<file path="config.mk">
export PLATFORM = asap7
export DESIGN_NAME = time_display_driver
export DESIGN_NICKNAME = d
export VERILOG_FILES = /design/src/rtl/time_display_driver.sv
export SDC_FILE = /design/constraint.sdc
export NUM_CORES = 1
export LEC_CHECK = 0
export BUFFER_PORTS_ARGS = -buffer_cell BUFx2_ASAP7_75t_R
export CAP_MARGIN = 5
export CORE_ASPECT_RATIO = 1.1
export CORE_MARGIN = 1
export CORE_UTILIZATION = 55
export CORNER = BC
export DETAILED_ROUTE_END_ITERATION = 10
export GPL_TIMING_DRIVEN = 0
export PLACE_DENSITY = 0.75
export SYNTH_ARGS = -nofsm -noshare
export SYNTH_HDL_FRONTEND = slang
export SYNTH_SLANG_ARGS = --single-unit
</file>
<file path="constraint.sdc">
# times in ps, capacitances in fF
create_clock -name clock -period 298 [get_ports clock]
set_input_delay 44.7 -clock clock [delete_from_list [all_inputs] [get_ports clock]]
set_output_delay 44.7 -clock clock [all_outputs]
set_load 2 [all_outputs]
</file>
<file path="src/rtl/time_display_driver.sv">
// Binary-to-BCD conversion of a 16-bit count (iterative double-dabble) driving a
// 4-digit multiplexed common-anode 7-segment display with dp, zero blanking and overflow.
module time_display_driver #(
    parameter int unsigned REFRESH_DIV = 50000,
    parameter int unsigned DP_POS      = 1
) (
    input  logic        clock,
    input  logic        rst,
    input  logic [15:0] Time,
    output logic [6:0]  seg,
    output logic        dp,
    output logic [3:0]  an,
    output logic        overflow,
    output logic        conv_done
);

    localparam int unsigned BIN_W   = 16;
    localparam int unsigned NDIG    = 5;
    localparam int unsigned BCD_W   = 4 * NDIG;
    localparam int unsigned WORK_W  = BCD_W + BIN_W;
    localparam int unsigned CNT_W   = (REFRESH_DIV > 2) ? $clog2(REFRESH_DIV) : 1;
    localparam logic [CNT_W-1:0] CNT_MAX = CNT_W'(REFRESH_DIV - 1);
    localparam logic [3:0] SHIFT_LAST = 4'(BIN_W - 1);
    localparam logic [6:0] SEG_BLANK  = 7'h7F;

    typedef enum logic [1:0] {
        S_IDLE  = 2'd0,
        S_SHIFT = 2'd1,
        S_DONE  = 2'd2
    } state_t;

    state_t               state_q, state_d;
    logic [WORK_W-1:0]    work_q, work_d;
    logic [BIN_W-1:0]     last_q, last_d;
    logic                 force_q, force_d;
    logic [3:0]           shift_cnt_q, shift_cnt_d;
    logic [BCD_W-1:0]     digits_q, digits_d;
    logic                 overflow_q, overflow_d;
    logic                 conv_done_q, conv_done_d;
    logic [CNT_W-1:0]     refresh_cnt_q, refresh_cnt_d;
    logic [1:0]           idx_q, idx_d;
    logic [6:0]           seg_q, seg_d;
    logic                 dp_q, dp_d;
    logic [3:0]           an_q, an_d;

    logic                 start_c;
    logic                 load_c;
    logic                 shift_c;
    logic                 latch_c;
    logic [WORK_W-1:0]    work_adj_c;
    logic [3:0]           digit_c;
    logic                 hi_zero_c;
    logic                 blank_c;
    logic [6:0]           seg_dec_c;

    // A new conversion starts on any change of Time, or once after reset.
    assign start_c = (Time != last_q) || force_q;

    // FSM state register
    always_ff @(posedge clock) begin
        if (rst) begin
            state_q <= S_IDLE;
        end else begin
            state_q <= state_d;
        end
    end

    // FSM next-state logic
    always_comb begin
        state_d = state_q;
        case (state_q)
            S_IDLE:  if (start_c) state_d = S_SHIFT;
            S_SHIFT: if (shift_cnt_q == SHIFT_LAST) state_d = S_DONE;
            S_DONE:  state_d = S_IDLE;
            default: state_d = S_IDLE;
        endcase
    end

    // FSM output decode: datapath strobes
    always_comb begin
        load_c  = 1'b0;
        shift_c = 1'b0;
        latch_c = 1'b0;
        case (state_q)
            S_IDLE:  load_c  = start_c;
            S_SHIFT: shift_c = 1'b1;
            S_DONE:  latch_c = 1'b1;
            default: ;
        endcase
    end

    // Add-3 correction on every BCD nibble that is 5 or more, ahead of the shift
    always_comb begin
        work_adj_c = work_q;
        for (int i = 0; i < int'(NDIG); i++) begin
            if (work_q[BIN_W + 4*i +: 4] >= 4'd5) begin
                work_adj_c[BIN_W + 4*i +: 4] = work_q[BIN_W + 4*i +: 4] + 4'd3;
            end
        end
    end

    // Conversion datapath next state
    always_comb begin
        work_d      = work_q;
        last_d      = last_q;
        force_d     = force_q;
        shift_cnt_d = shift_cnt_q;
        digits_d    = digits_q;
        overflow_d  = overflow_q;
        conv_done_d = latch_c;
        if (load_c) begin
            work_d      = {{BCD_W{1'b0}}, Time};
            last_d      = Time;
            force_d     = 1'b0;
            shift_cnt_d = 4'd0;
        end
        if (shift_c) begin
            work_d      = {work_adj_c[WORK_W-2:0], 1'b0};
            shift_cnt_d = shift_cnt_q + 4'd1;
        end
        if (latch_c) begin
            digits_d   = work_q[WORK_W-1:BIN_W];
            overflow_d = (work_q[WORK_W-1 -: 4] != 4'd0);
        end
    end

    always_ff @(posedge clock) begin
        if (rst) begin
            work_q      <= '0;
            last_q      <= '0;
            force_q     <= 1'b1;
            shift_cnt_q <= 4'd0;
            digits_q    <= '0;
            overflow_q  <= 1'b0;
            conv_done_q <= 1'b0;
        end else begin
            work_q      <= work_d;
            last_q      <= last_d;
            force_q     <= force_d;
            shift_cnt_q <= shift_cnt_d;
            digits_q    <= digits_d;
            overflow_q  <= overflow_d;
            conv_done_q <= conv_done_d;
        end
    end

    // Refresh timebase: each digit stays lit for REFRESH_DIV cycles
    always_comb begin
        refresh_cnt_d = refresh_cnt_q + CNT_W'(1);
        idx_d         = idx_q;
        if (refresh_cnt_q == CNT_MAX) begin
            refresh_cnt_d = '0;
            idx_d         = idx_q + 2'd1;
        end
    end

    // Digit select and leading-zero detection over the digit and everything above it
    always_comb begin
        digit_c   = digits_q[3:0];
        hi_zero_c = 1'b0;
        case (idx_q)
            2'd0: begin
                digit_c   = digits_q[3:0];
                hi_zero_c = (digits_q == '0);
            end
            2'd1: begin
                digit_c   = digits_q[7:4];
                hi_zero_c = (digits_q[BCD_W-1:4] == '0);
            end
            2'd2: begin
                digit_c   = digits_q[11:8];
                hi_zero_c = (digits_q[BCD_W-1:8] == '0);
            end
            default: begin
                digit_c   = digits_q[15:12];
                hi_zero_c = (digits_q[BCD_W-1:12] == '0);
            end
        endcase
        blank_c = (32'(idx_q) > DP_POS) && hi_zero_c;
    end

    // Active-low {g,f,e,d,c,b,a} decode; non-decimal codes go dark
    always_comb begin
        case (digit_c)
            4'd0:    seg_dec_c = 7'h40;
            4'd1:    seg_dec_c = 7'h79;
            4'd2:    seg_dec_c = 7'h24;
            4'd3:    seg_dec_c = 7'h30;
            4'd4:    seg_dec_c = 7'h19;
            4'd5:    seg_dec_c = 7'h12;
            4'd6:    seg_dec_c = 7'h02;
            4'd7:    seg_dec_c = 7'h78;
            4'd8:    seg_dec_c = 7'h00;
            4'd9:    seg_dec_c = 7'h10;
            default: seg_dec_c = SEG_BLANK;
        endcase
    end

    always_comb begin
        seg_d = blank_c ? SEG_BLANK : seg_dec_c;
        dp_d  = (32'(idx_q) != DP_POS);
        an_d  = ~(4'b0001 << idx_q);
    end

    // Display timebase and pin registers
    always_ff @(posedge clock) begin
        if (rst) begin
            refresh_cnt_q <= '0;
            idx_q         <= 2'd0;
            seg_q         <= SEG_BLANK;
            dp_q          <= 1'b1;
            an_q          <= 4'hF;
        end else begin
            refresh_cnt_q <= refresh_cnt_d;
            idx_q         <= idx_d;
            seg_q         <= seg_d;
            dp_q          <= dp_d;
            an_q          <= an_d;
        end
    end

    assign seg       = seg_q;
    assign dp        = dp_q;
    assign an        = an_q;
    assign overflow  = overflow_q;
    assign conv_done = conv_done_q;

endmodule

</file>
Word level (Yosys, flattened, before mapping)

Memory sizes are Yosys's and may differ from the RTL's. A register that Yosys moved wholly into a read port is not among the register bits.
Index checks and enable logic that the tools add are counted.

$add $sub $neg: 8
Order comparisons: 6
Equality and inequality tests: 10
Shifts and indexed selects: 1
Muxes and demuxes: 17
Bitwise operators: 1
Reductions and logical operators: 14

Operators by type and width:

| kind                  | count |
|---|---|
| $mux 36               | 2 |
| $mux 4                | 6 |
| $ge 4x3->1 const B    | 5 |
| $logic_not 20->1      | 1 |
| $add 16x1->16 const B | 1 |
| $add 4x2->4 const B   | 4 |
| $eq 16x16->1 const B  | 1 |
| $logic_not 16->1      | 1 |
| $ne 16x16->1          | 1 |
| $logic_not 12->1      | 1 |
| $pmux 4 s3            | 1 |
| $logic_not 8->1       | 1 |
| $reduce_or 2->1       | 3 |
| $add 4x1->4 const B   | 1 |
| $eq 2x1->1 const B    | 2 |
| $eq 2x2->1 const B    | 2 |
| $eq 4x4->1 const B    | 1 |
| $logic_not 2->1       | 2 |
| $mux 2                | 2 |
| $ne 2x2->1 const B    | 2 |
| $not 4->4             | 1 |
| $pmux 2 s2            | 1 |
| $reduce_bool 4->1     | 1 |
| $shl 1x2->4 const A   | 1 |
| other kinds (11)      | 13 |

Flip-flop bits (word level): 104
ROM bits: 112
Input bits: 18
Output and inout bits: 14
Word-level logic and storage cells: 71
Memories: 1

Memory list:

| memory          | depth | bits a word | read ports | clocked after Yosys merged registers in | wr ports | RTL line | source |
|---|---|---|---|---|---|---|---|
| (no name shown) | 16    | 7           | 1          | 1                                       | 0        | 184      | `case (digit_c)` |

Depth between registers and ports, before layout

Gate-level depths: netlist of the first run.

Depth in word-level cells: 5
Gate-level depth with buffers: 7
Gate-level depth less buffers: 5

Worst setup path after synthesis of the first run

OpenSTA, ideal clock, no wires.

Path type: flip-flop to flip-flop
Start point: reg refresh_cnt_q[0]
End point: reg refresh_cnt_q[15]
Setup time: 15.0 ps
Data arrival time: 196.1 ps
Required time: 283.0 ps
Setup slack: 86.9 ps
Stages on the path, launching flop included: 6
Buffers on the path: 0
Clock period less this slack: 211.1 ps
Path through: DFFHQNx1 > OR5x1 > OR4x1 > OR4x1 > XOR2x2 > AND2x2

Cells in the longest elaborated chain, start to end: 2
Elaborated cells between the ends (all ways): 3
Those cells by class: add/sub (1); eq/ne (1); reduce/logical (1)

Ends and longest elaborated chain:

| element                                                               | RTL line | source |
|---|---|---|
| start, declared                                                       | 40       | `logic [CNT_W-1:0] refresh_cnt_q, refresh_cnt_d;` |
| start signal, assigned                                                | 214      | `refresh_cnt_q <= refresh_cnt_d;` |
| parallel branches: the longest is 2 deep, another holds $add 16x1->16 | n/a      |  |

Several ways; the timed one is not identified.
A chain may end at the register's enable or synchronous reset.

Worst setup path after layout of the first run

Start point: reg last_q[8]
End point: reg work_q[32]

Cells in the longest elaborated chain, start to end: 4

Ends and longest elaborated chain:

| element                     | RTL line | source |
|---|---|---|
| start, declared             | 34       | `logic [BIN_W-1:0] last_q, last_d;` |
| start signal, assigned      | 138      | `last_q <= last_d;` |
| $ne 16x16->1                | 57       | `assign start_c = (Time != last_q) \|\| force_q;` |
| $logic_or 1x1->1            | 57       |  |
| $mux 1                      | 84       | `case (state_q)` |
| $reduce_bool 2->1 (no line) | n/a      |  |
| end signal, assigned        | 137      | `work_q <= work_d;` |
| end, declared               | 33       | `logic [WORK_W-1:0] work_q, work_d;` |

No other way between the ends.

==> results.toml, run 1 <==
[min_path]
hp-start = "Time[5]"
worstHoldPathType = "in2reg"
hold_path_end = "last_q[5]"
min_path_cells = 4

[grt]
grt_pass1_vias = 5555
use_m3_pct = 20.2
gr-usage-m2_pct = 19.9
overflow = 0
grt_pass1_wl_um = 2540
track_usage_pct = 9.24
busiest_layer = "M3"
m4_usage_pct = 1.89
grt_max_degree = 18

[clock_tree]
cts_setup_buffers = 0
cts.sinks = 110
cts_tree = "built"
clock_latency_ps = 52
cts_hold_buf = 0
clock-root-buffer = "BUFx4"
cts_max_level = 3
path_clk_slew_ps = 24
cts_buffer_depth = 2
post_cts_resized = 0
cts_buffers = 9

[power_and_ir_drop]
leakage_nw = 57.9
peakVddDrop_uv = 3990
power.density_nw_per_um2 = 11800
power_mw = 1.10

[layout]
final_area_um2 = 93.1
regArea_um2 = 32.1
drive_above_1_share_pct = 35.6
diodes = 0
area_growth_syn_to_layout_pct = 8.57
fillers = 798
multi_input_area_um2 = 46.1
finalNetCount = 709
mostFrequentLayoutCells = "DFFHQNx1 (110), INVx1 (76), BUFx2 (75), NAND2x1 (59), OA211x2 (49)"
layout_commonest_cell = "DFFHQNx1"

[die]
start_util_pct = 55.9
die_y_um = 15.1
die_w_um = 13.9
rows = 48
core-area_um2 = 153
io_pins = 32
die_area_um2 = 210

[sta]
max_slew_margin_pct = 82.0
setup_viol = 0
finalHoldViolations = 0
tightest_slew_ps = 57.6
rsz0062_at_grt = "no"
layout_min_cycle_time_ps = 222
clock_skew_ps = 4.41
drv_slew = 0
fin_crit_sh_pct = 74.4
max_freq_ghz = 4.51
tns_ps = 0

[synth]
synthDistinctLibCells = 38
synth_comb_area_leader = "compound AO/OA/AOI/OAI gates"
syn_area_um2 = 85.7
synth_seq_area_share_pct = 37.4
synthAdderAreaFrac_pct = 0
syn_nets = 667
synthCells = 649
synth-compound-area-share_pct = 29.6
synthSimpleGateAreaFrac_pct = 20.6
ys_ff_latch = 110
synth.avg_cell_area_um2 = 0.132
yosys_warnings = 1
synth_xor_xnor_area_share_pct = 3.66

[critical_path]
reg2reg_to = "work_q[32]"
startpoint_type = "register"
cp_cell_sequence = "XNOR2x1, OR4x1, OR3x1, BUFx3, BUFx4f, OR5x1, NAND2x1"
arrival_ps = 264
crit_start = "last_q[8]"
worst-path-buf-inv = 2
slowest_delay_ps = 47
rr_startpoint = "last_q[8]"
crit_type = "reg2reg"
crit_path_top_delay_cell = "DFFHQNx1"
critPathMaxFanout = 10
setup.worst_path.end_class = "register"
cpLargestDelayFamily = "simple AND/OR/NAND/NOR gates"
worstPathRequired_ps = 340
r2r_setup_slack_ps = 76
ff2ff_path_depth = 7

[drt]
avgViaCountPerCell = 7.57
dr.pass1.iters = 3
routed_wl_um = 1580
ant_nets = 0
via_count = 5992
drt_iter0_drc = 151
wl_per_cell_um = 1.99
route.detailed.drc = 0

[status]
status = "finished, final reports clean"

[place]
place.gp.congestion = 0.552
place_hpwl_um = 1170
io_buffers = 31
dpl_cell_area_um2 = 90.8

[flow_run]
maxCapViolations = 0
-- power breakdown --
part	switching, mW	internal (mW)	leakage [nW]
combinational	0.0696	0.0684	38.3
sequential	0.0122	0.571	17.7
clock	0.193	0.187	1.96
total	0.275	0.827	57.9
-- through the flow --
step / std cells / setup slack, ps / hold WS, ps / utilization (%)
6_report: 792 / 76.4 / 24.0 / 60.7
5_1_grt: 792 / 70.8 / 23.2 / 60.7
4_1_cts: 792 / 76.7 / 22.5 / 60.7
3_5_place_dp: 776 / 58.6 / 36.8 / 59.2
3_3_place_gp: 776 / 59.1 / 36.9 / 59.2
2_1_floorplan: 649 / 86.9 / 35.7 / -
-- how the worst max path moves through the flow --
stage                                    to  slack, ps  cells past startpoint
final                            work_q[32]         76                      7
after floorplan           refresh_cnt_q[15]         87                      5
after CTS                        work_q[35]         77                      7
after global routing             work_q[35]         71                      7
after detailed placement         work_q[35]         59                      8
after global placement           work_q[35]         59                      8
-- cell usage after synthesis, drive strengths merged --
cell type  instances  share of area (%)
AO211              5                1.4
DFFHQN           110                 37
BUF               53                4.9
AOI211            20                4.1
OA21              19                2.3
OA211             49                6.7
NOR3               2               0.37
OAI22              2               0.34
AND4               5               0.61
XNOR2             16                3.1
NAND2             59                6.0
AO33               4               0.68
AND3              35                3.6
OR5                9                1.2
AO222             15                3.1
XOR2               3               0.56
INV               76                3.9
AO32              23                3.1
NOR2              12                1.2
AO221              4               0.68
AOI21              3               0.41
AO21              31                3.2
AND2              30                3.1
AOI22              1               0.17
OR3               23                2.4
AOI221             6                1.4
OR4                8               0.95
OAI21             13                1.8
AO22               1               0.15
AND5               1               0.14
OR2               10                1.0
OA31               1               0.26
-- cells by family (layout without fill, tap and decap cells) --
kind of cell / after synthesis / count (layout)
DFF: 110 / 110
AOI/OAI and AO/OA: 197 / 197
buffers and inverters: 129 / 176
and+or+nand+nor: 194 / 194
xor gates and xnor gates: 19 / 19
-- state kept, by name, indices dropped and copies added (netlist names) --
signal and flops:
conv_done 1, state_q 2, an 4, seg 7, work_q 36, last_q 16
digits_q 20, refresh_cnt_q 16, overflow 1, idx_q 2, shift_cnt_q 4, force_q 1
-- layer usage --
layer  routed length [um]  share of wire [%]
M7                      0                  0
M5                     33                2.1
M3                    833                 53
M4                    104                6.6
M2                    604                 38
M6                      0                  0
-- cell type report --
type                       count  share of cell area [%]
timing repair buffer          31                    2.43
sequential                   110                    34.5
buffer                        53                    4.50
clock buffer                  14                    2.26
tap                           96                    3.01
inverter                      76                    3.57
multi-input combinational    410                    49.6
clock inverter                 2                   0.204
-- worst register-to-register path: cells and delay by family (launching register included) --
| kind | cells | stage delay [ps] |
|---|---|---|
| xor gates and xnor gates | 1 | 19 |
| DFF | 1 | 47 |
| and+or+nand+nor | 4 | 104 |
| buffers and inverters | 2 | 43 |
No activity file was read; power rests on OpenSTA's default activity.
==> run 2: changes to the inputs <==
- ABC_AREA: unset -> 1
- PLACE_DENSITY: 0.75 -> 0.78
- clock period: 298 -> 200 ps (I/O delays scaled with it)
==> run 2 against run 1 <==
Compared with the run above:
- fmax increased by 14%
- cell count up 9.3%
- synthesized cell count increased by 6.5%
- power is 65% higher
- clock skew grew 0.22 ps
- sequential share of layout area decreased by 1.5 points
- critical path depth increased by 2
- utilization increased by 2.2 points
- clock-buffer cell count grew 2
- register-to-register slack got worse by 71 ps
- clock power rose by 47%
- via count decreased by 4.9%
==> results.toml, run 2 <==
[grt]
track_usage_pct = 8.79
grt_pass1_wl_um = 2460
overflow = 0
grt_max_degree = 20
grt_pass1_vias = 5601

[layout]
area_growth_syn_to_layout_pct = 12.3
multi_input_area_um2 = 46.5
reg_top3 = "work_q (36), digits_q (20)"
diodes = 0
drive_above_1_share_pct = 27.8
finalNetCount = 783
fillers = 786
largest-register = "work_q"
mostFrequentLayoutCells = "DFFHQNx1 (109), INVx1 (108), AOI21x1 (84), NAND2x1 (74), BUFx2 (66)"
largest_reg_flops = 36
layout_commonest_cell = "DFFHQNx1"
fin_cells = 866
regArea_um2 = 32.1

[synth]
async_flop_share_pct = 0
yosysTopAreaCell = "DFFHQNx1"
yosys_warnings = 1
ys_top_cells_by_area = "DFFHQNx1 (37%), AOI21x1 (11%), NAND2x1 (7.7%), NAND3x1 (7.6%), INVx1 (5.6%)"
ys_ff_latch = 110
synthDistinctLibCells = 33
synthCells = 691
syn_nets = 709
syn_area_um2 = 86.6
synth_seq_area_share_pct = 37.0
ys.flop_type = "DFFHQNx1"
synth.avg_cell_area_um2 = 0.125
ys_top_cells_by_count = "DFFHQNx1 (110), INVx1 (110), AOI21x1 (84)"
yosysTopAreaCellShare_pct = 37.0

[place]
io_buffers = 30
place_hpwl_um = 1100
place.gp.congestion = 0.550
place_inst = 817

[drt]
dr.pass1.iters = 4
ant_nets = 0
routed_wl_um = 1460
wl_per_cell_um = 1.68
via_count = 5699
drt_iter0_drc = 65
avgViaCountPerCell = 6.58
route.detailed.drc = 0

[critical_path]
crit_type = "reg2reg"
critPathMostFrequentCell = "NAND2x1"
crit_path_top_delay_cell = "DFFHQNx1"
setup.worst_path.end_class = "register"
startpoint_type = "register"
arrival_ps = 234
critPathMaxFanout = 19
slowest_delay_ps = 43
worstPathRequired_ps = 239
cp_cell_sequence = "XNOR2x2, NOR2x1, NAND2x1, INVx1, NAND2x1, OAI21x1, BUFx6f, NAND2x1, OAI22x1"

[clock_tree]
clock_latency_ps = 51
cts_buffer_depth = 2
path_clk_slew_ps = 24
clock-root-buffer = "BUFx4"
cts_max_level = 3
cts_tree = "built"
cts_buffers = 9
cts.sinks = 110

[sta]
max_freq_ghz = 5.13
clock_skew_ps = 4.63
fin_hold_ws_ps = 4.89
rsz0062_at_grt = "yes"
setup_viol = 0
drv_slew = 0
fin_crit_sh_pct = 97.5
finalHoldViolations = 0
max_slew_margin_pct = 82.5
tightest_slew_ps = 56.0
layout_min_cycle_time_ps = 195

[die]
die_area_um2 = 212
start_util_pct = 56.0
die_y_um = 15.2
core-area_um2 = 155
die_w_um = 14.0
io_pins = 32
rows = 48

[power_and_ir_drop]
leakage_nw = 63.1
peakVddDrop_uv = 6200
power.density_nw_per_um2 = 18700

[status]
status = "finished, final reports clean"

[flow_run]
maxCapViolations = 0

[min_path]
worstHoldPathType = "in2reg"
run 2: critical path: cells and delay by family (launching register included):
kind,cells,cell delay [ps]
XOR/XNOR,1,27
AND/OR/NAND/NOR,4,46
flip-flops,1,43
AO/OA/AOI/OAI,2,26
buffers and inverters,2,33
run 2: power breakdown:
part | internal (mW) | switching [mW] | total (mW) | leakage [nW]
Clock | 0.284 | 0.273 | 0.557 | 1.90
Combinational | 0.149 | 0.217 | 0.366 | 43.5
Sequential | 0.876 | 0.0210 | 0.897 | 17.8
run 2: path summary, 6_finish.rpt:
kind / from / endpoint / slack, ps / cells past startpoint
setup reg to reg: last_q[8] / work_q[22] / 5 / 9
hold / removal: rst / digits_q[3] / 5 / 3
hold reg to reg: refresh_cnt_q[14] / refresh_cnt_q[14] / 37 / 1
setup / recovery: last_q[8] / work_q[22] / 5 / 9
run 2: final cells by class:
class / instances / share of cell area (%)
buffer: 35 / 3.61
multi-input combinational: 431 / 47.8
timing repair buffer: 64 / 5.13
inverter: 114 / 5.25
sequential: 110 / 33.0
tap: 96 / 2.88
clock buffer: 16 / 2.31
run 2: what timing repair did:
item                                    4_1_cts  5_1_grt
setup buffers                                 7       11
hold endpoints to repair                     31        0
pin swaps                                     2       12
hold buffers                                 16        0
resized for setup                             6       13
cloned                                        0        0
endpoints found under the setup margin       71       54
run 2: metal layers:
| metal | routed length, um | global-route usage, % | vias to the layer above |
|---|---|---|---|
| M3 | 779 | 19.6 | 211 |
| M1 | - | - | 2351 |
| M4 | 89 | 1.95 | 27 |
| M5 | 32 | 2.36 | 0 |
| M7 | 0 | 0 | - |
| M2 | 554 | 18.4 | 3110 |
| M6 | 0 | 0 | 0 |
run 2: cell families after synthesis:
family / synth area share, %
and+or+nand+nor: 27.9
AOI/OAI and AO/OA: 22.1
buffers and inverters: 9.48
DFF: 37.0
xor gates and xnor gates: 3.42
run 2: stage by stage:
step / TNS [ps] / instance area, um^2 / power [mW] / worst slack (ps) / util (%)
after global placement: -480 / 91.6 / 1.27 / -16.3 / 59.2
after CTS: 0 / 95.7 / 1.81 / 0.884 / 61.9
final: 0 / 97.3 / 1.82 / 5.06 / 62.9
after floorplan: 0 / 86.6 / 1.22 / 3.32 / -
after global routing: -4.17 / 97.3 / 1.86 / -4.01 / 62.9
after detailed placement: -601 / 91.6 / 1.27 / -15.8 / 59.2
==> run 3: changes to the inputs <==
- ABC_AREA: 1 -> unset
==> run 3 against run 2 <==
Compared with the run above:
- the flow now finishes with violations (setup timing)
- worst setup slack lost 16 ps
- clock power decreased by 6.1%
- sequential power fell by 3.2%
- design area decreased by 0.16%
- sequential share of layout area up 0.054 points
- global-route usage rose by 0.83 points
- clock skew fell by 0.56 ps
- worst hold slack improved by 5.7 ps
- critical path type unchanged
- highest routed layer unchanged
==> results.toml, run 3 (same netlist as run 1, synthesis figures left out) <==
[drt]
dr.pass1.iters = 4
avgViaCountPerCell = 7.53
dr_wl_m4_um = 136
drt_iter0_drc = 137
wl_per_cell_um = 1.99
via_count = 6257
ant_nets = 0
wl_m3_um = 875
routed_wl_um = 1650
route.detailed.drc = 0
wl_m2_um = 612
top_layer_used = "M5"

[die]
die_w_um = 13.9
die_y_um = 15.1
core-area_um2 = 153
io_pins = 32
die_area_um2 = 210
rows = 48
start_util_pct = 55.9

[grt]
grt_pass1_vias = 5868
overflow = 0
track_usage_pct = 9.62
grt_max_degree = 18
grt_pass1_wl_um = 2680

[clock_tree]
cts_max_level = 3
cts_tree = "built"
cts.sinks = 110
clock_latency_ps = 51
clock-root-buffer = "BUFx4"
cts_hold_buf = 0
path_clk_slew_ps = 23
cts_buffers = 9
cts_buffer_depth = 2

[min_path]
hp-start = "Time[15]"
hold_path_end = "last_q[15]"
min_path_cells = 4
worstHoldPathType = "in2reg"

[place]
dpl_cell_area_um2 = 90.8
place_hpwl_um = 1180
io_buffers = 31
place.gp.congestion = 0.552

[critical_path]
crit_path_top_delay_cell = "DFFHQNx1"
arrival_ps = 250
setup.worst_path.end_class = "register"
cp_cell_sequence = "AND2x2, OR5x1, OR3x2, BUFx4f, OA211x2, AOI211x1"
startpoint_type = "register"
slowest_delay_ps = 46
r2r_setup_slack_ps = -11
rr_startpoint = "last_q[2]"
reg2reg_to = "last_q[9]"
ff2ff_path_depth = 6
critPathMaxFanout = 10
worstPathRequired_ps = 238
crit_type = "reg2reg"

[layout]
layout_commonest_cell = "DFFHQNx1"
reg_top3 = "work_q (36), digits_q (20)"
finalNetCount = 748
largest_reg_flops = 36
utilization_pct = 63.4
mostFrequentLayoutCells = "DFFHQNx1 (109), INVx1 (75), BUFx2 (75), NAND2x1 (59), OA211x2 (49)"
fillers = 780
largest-register = "work_q"
diodes = 0
final_area_um2 = 97.1
drive_above_1_share_pct = 39.7
area_growth_syn_to_layout_pct = 13.3

[power_and_ir_drop]
p_sw_share_pct = 25.5
p_comb_share_pct = 14.6
switchingPower_mw = 0.416
leakage_nw = 63.3
p_clk_share_pct = 32.1
power.share.sequential_pct = 53.3
power.density_nw_per_um2 = 16800
p_int_mw = 1.21
peakVddDrop_uv = 5570

[flow_run]
maxCapViolations = 0

[sta]
fin_crit_sh_pct = 106
layout_min_cycle_time_ps = 211
drv_slew = 0
setup_viol = 48
setup_ws_ps = -11.1
rsz0062_at_grt = "yes"
finalHoldViolations = 0
max_slew_margin_pct = 84.2
clock_skew_ps = 4.06
max_freq_ghz = 4.74
tightest_slew_ps = 50.6

[status]
violations = "setup timing"
status = "finished, violations left"
-- run 3: worst max-delay path, delay by kind of cell (launching register included) --
kind,cells,cell delay (ps)
AOI/OAI and AO/OA,2,35
and+or+nand+nor,3,95
DFF,1,46
buffers and inverters,1,20
-- run 3: worst max path at each step --
stage | start | cells after the start | slack [ps] | end
3_3_place_gp | Time[12] | 8 | -24 | work_q[35]
2_1_floorplan | last_q[5] | 6 | -10 | work_q[35]
6_report | last_q[2] | 6 | -11 | last_q[9]
4_1_cts | last_q[3] | 6 | -8 | work_q[35]
5_1_grt | last_q[2] | 6 | -15 | last_q[7]
3_5_place_dp | Time[12] | 8 | -24 | work_q[35]
-- run 3: final cells by class --
class	instances	area [um^2]	share of cell area, %
Multi-Input combinational cell	411	46.4	47.8
Sequential cell	110	32.1	33.0
Timing Repair Buffer	69	5.80	5.98
Buffer	53	4.61	4.74
Inverter	76	3.34	3.44
Tap cell	96	2.80	2.88
Clock buffer	13	1.78	1.83
Clock inverter	3	0.262	0.270
-- run 3: metal layers --
metal / vias to the layer above / GRT usage [%]
M7: - / 0
M6: 0 / 0
M5: 0 / 2.37
M4: 38 / 1.78
M3: 314 / 21.1
M2: 3416 / 21.1
M1: 2489 / -
-- run 3: metrics by stage --
| step | hold slack (ps) | setup TNS (ps) | cells | setup WS, ps | power, mW |
|---|---|---|---|---|---|
| floorplan | 35.7 | -61.7 | 649 | -9.86 | 1.07 |
| global placement | 36.6 | -726 | 776 | -23.5 | 1.10 |
| detailed placement | 37.2 | -777 | 776 | -24.4 | 1.11 |
| CTS | 9.48 | -235 | 825 | -8.33 | 1.62 |
| finish | 10.6 | -365 | 831 | -11.1 | 1.63 |
| global route | 9.11 | -506 | 831 | -15.2 | 1.66 |
-- run 3: repair_timing --
item,in CTS,in global routing
setup endpoints to repair,62,62
setup buffers,28,5
pin swaps,37,18
gates cloned,5,1
gates resized for setup,17,5
-- run 3: power groups by stage --
stage / Sequential, mW / Clock, mW / Combinational [mW]
6_report: 0.868 / 0.523 / 0.237
5_1_grt: 0.870 / 0.544 / 0.246
4_1_cts: 0.869 / 0.524 / 0.229
3_5_place_dp: 0.902 / 0 / 0.205
3_3_place_gp: 0.902 / 0 / 0.202
2_1_floorplan: 0.900 / 0 / 0.168
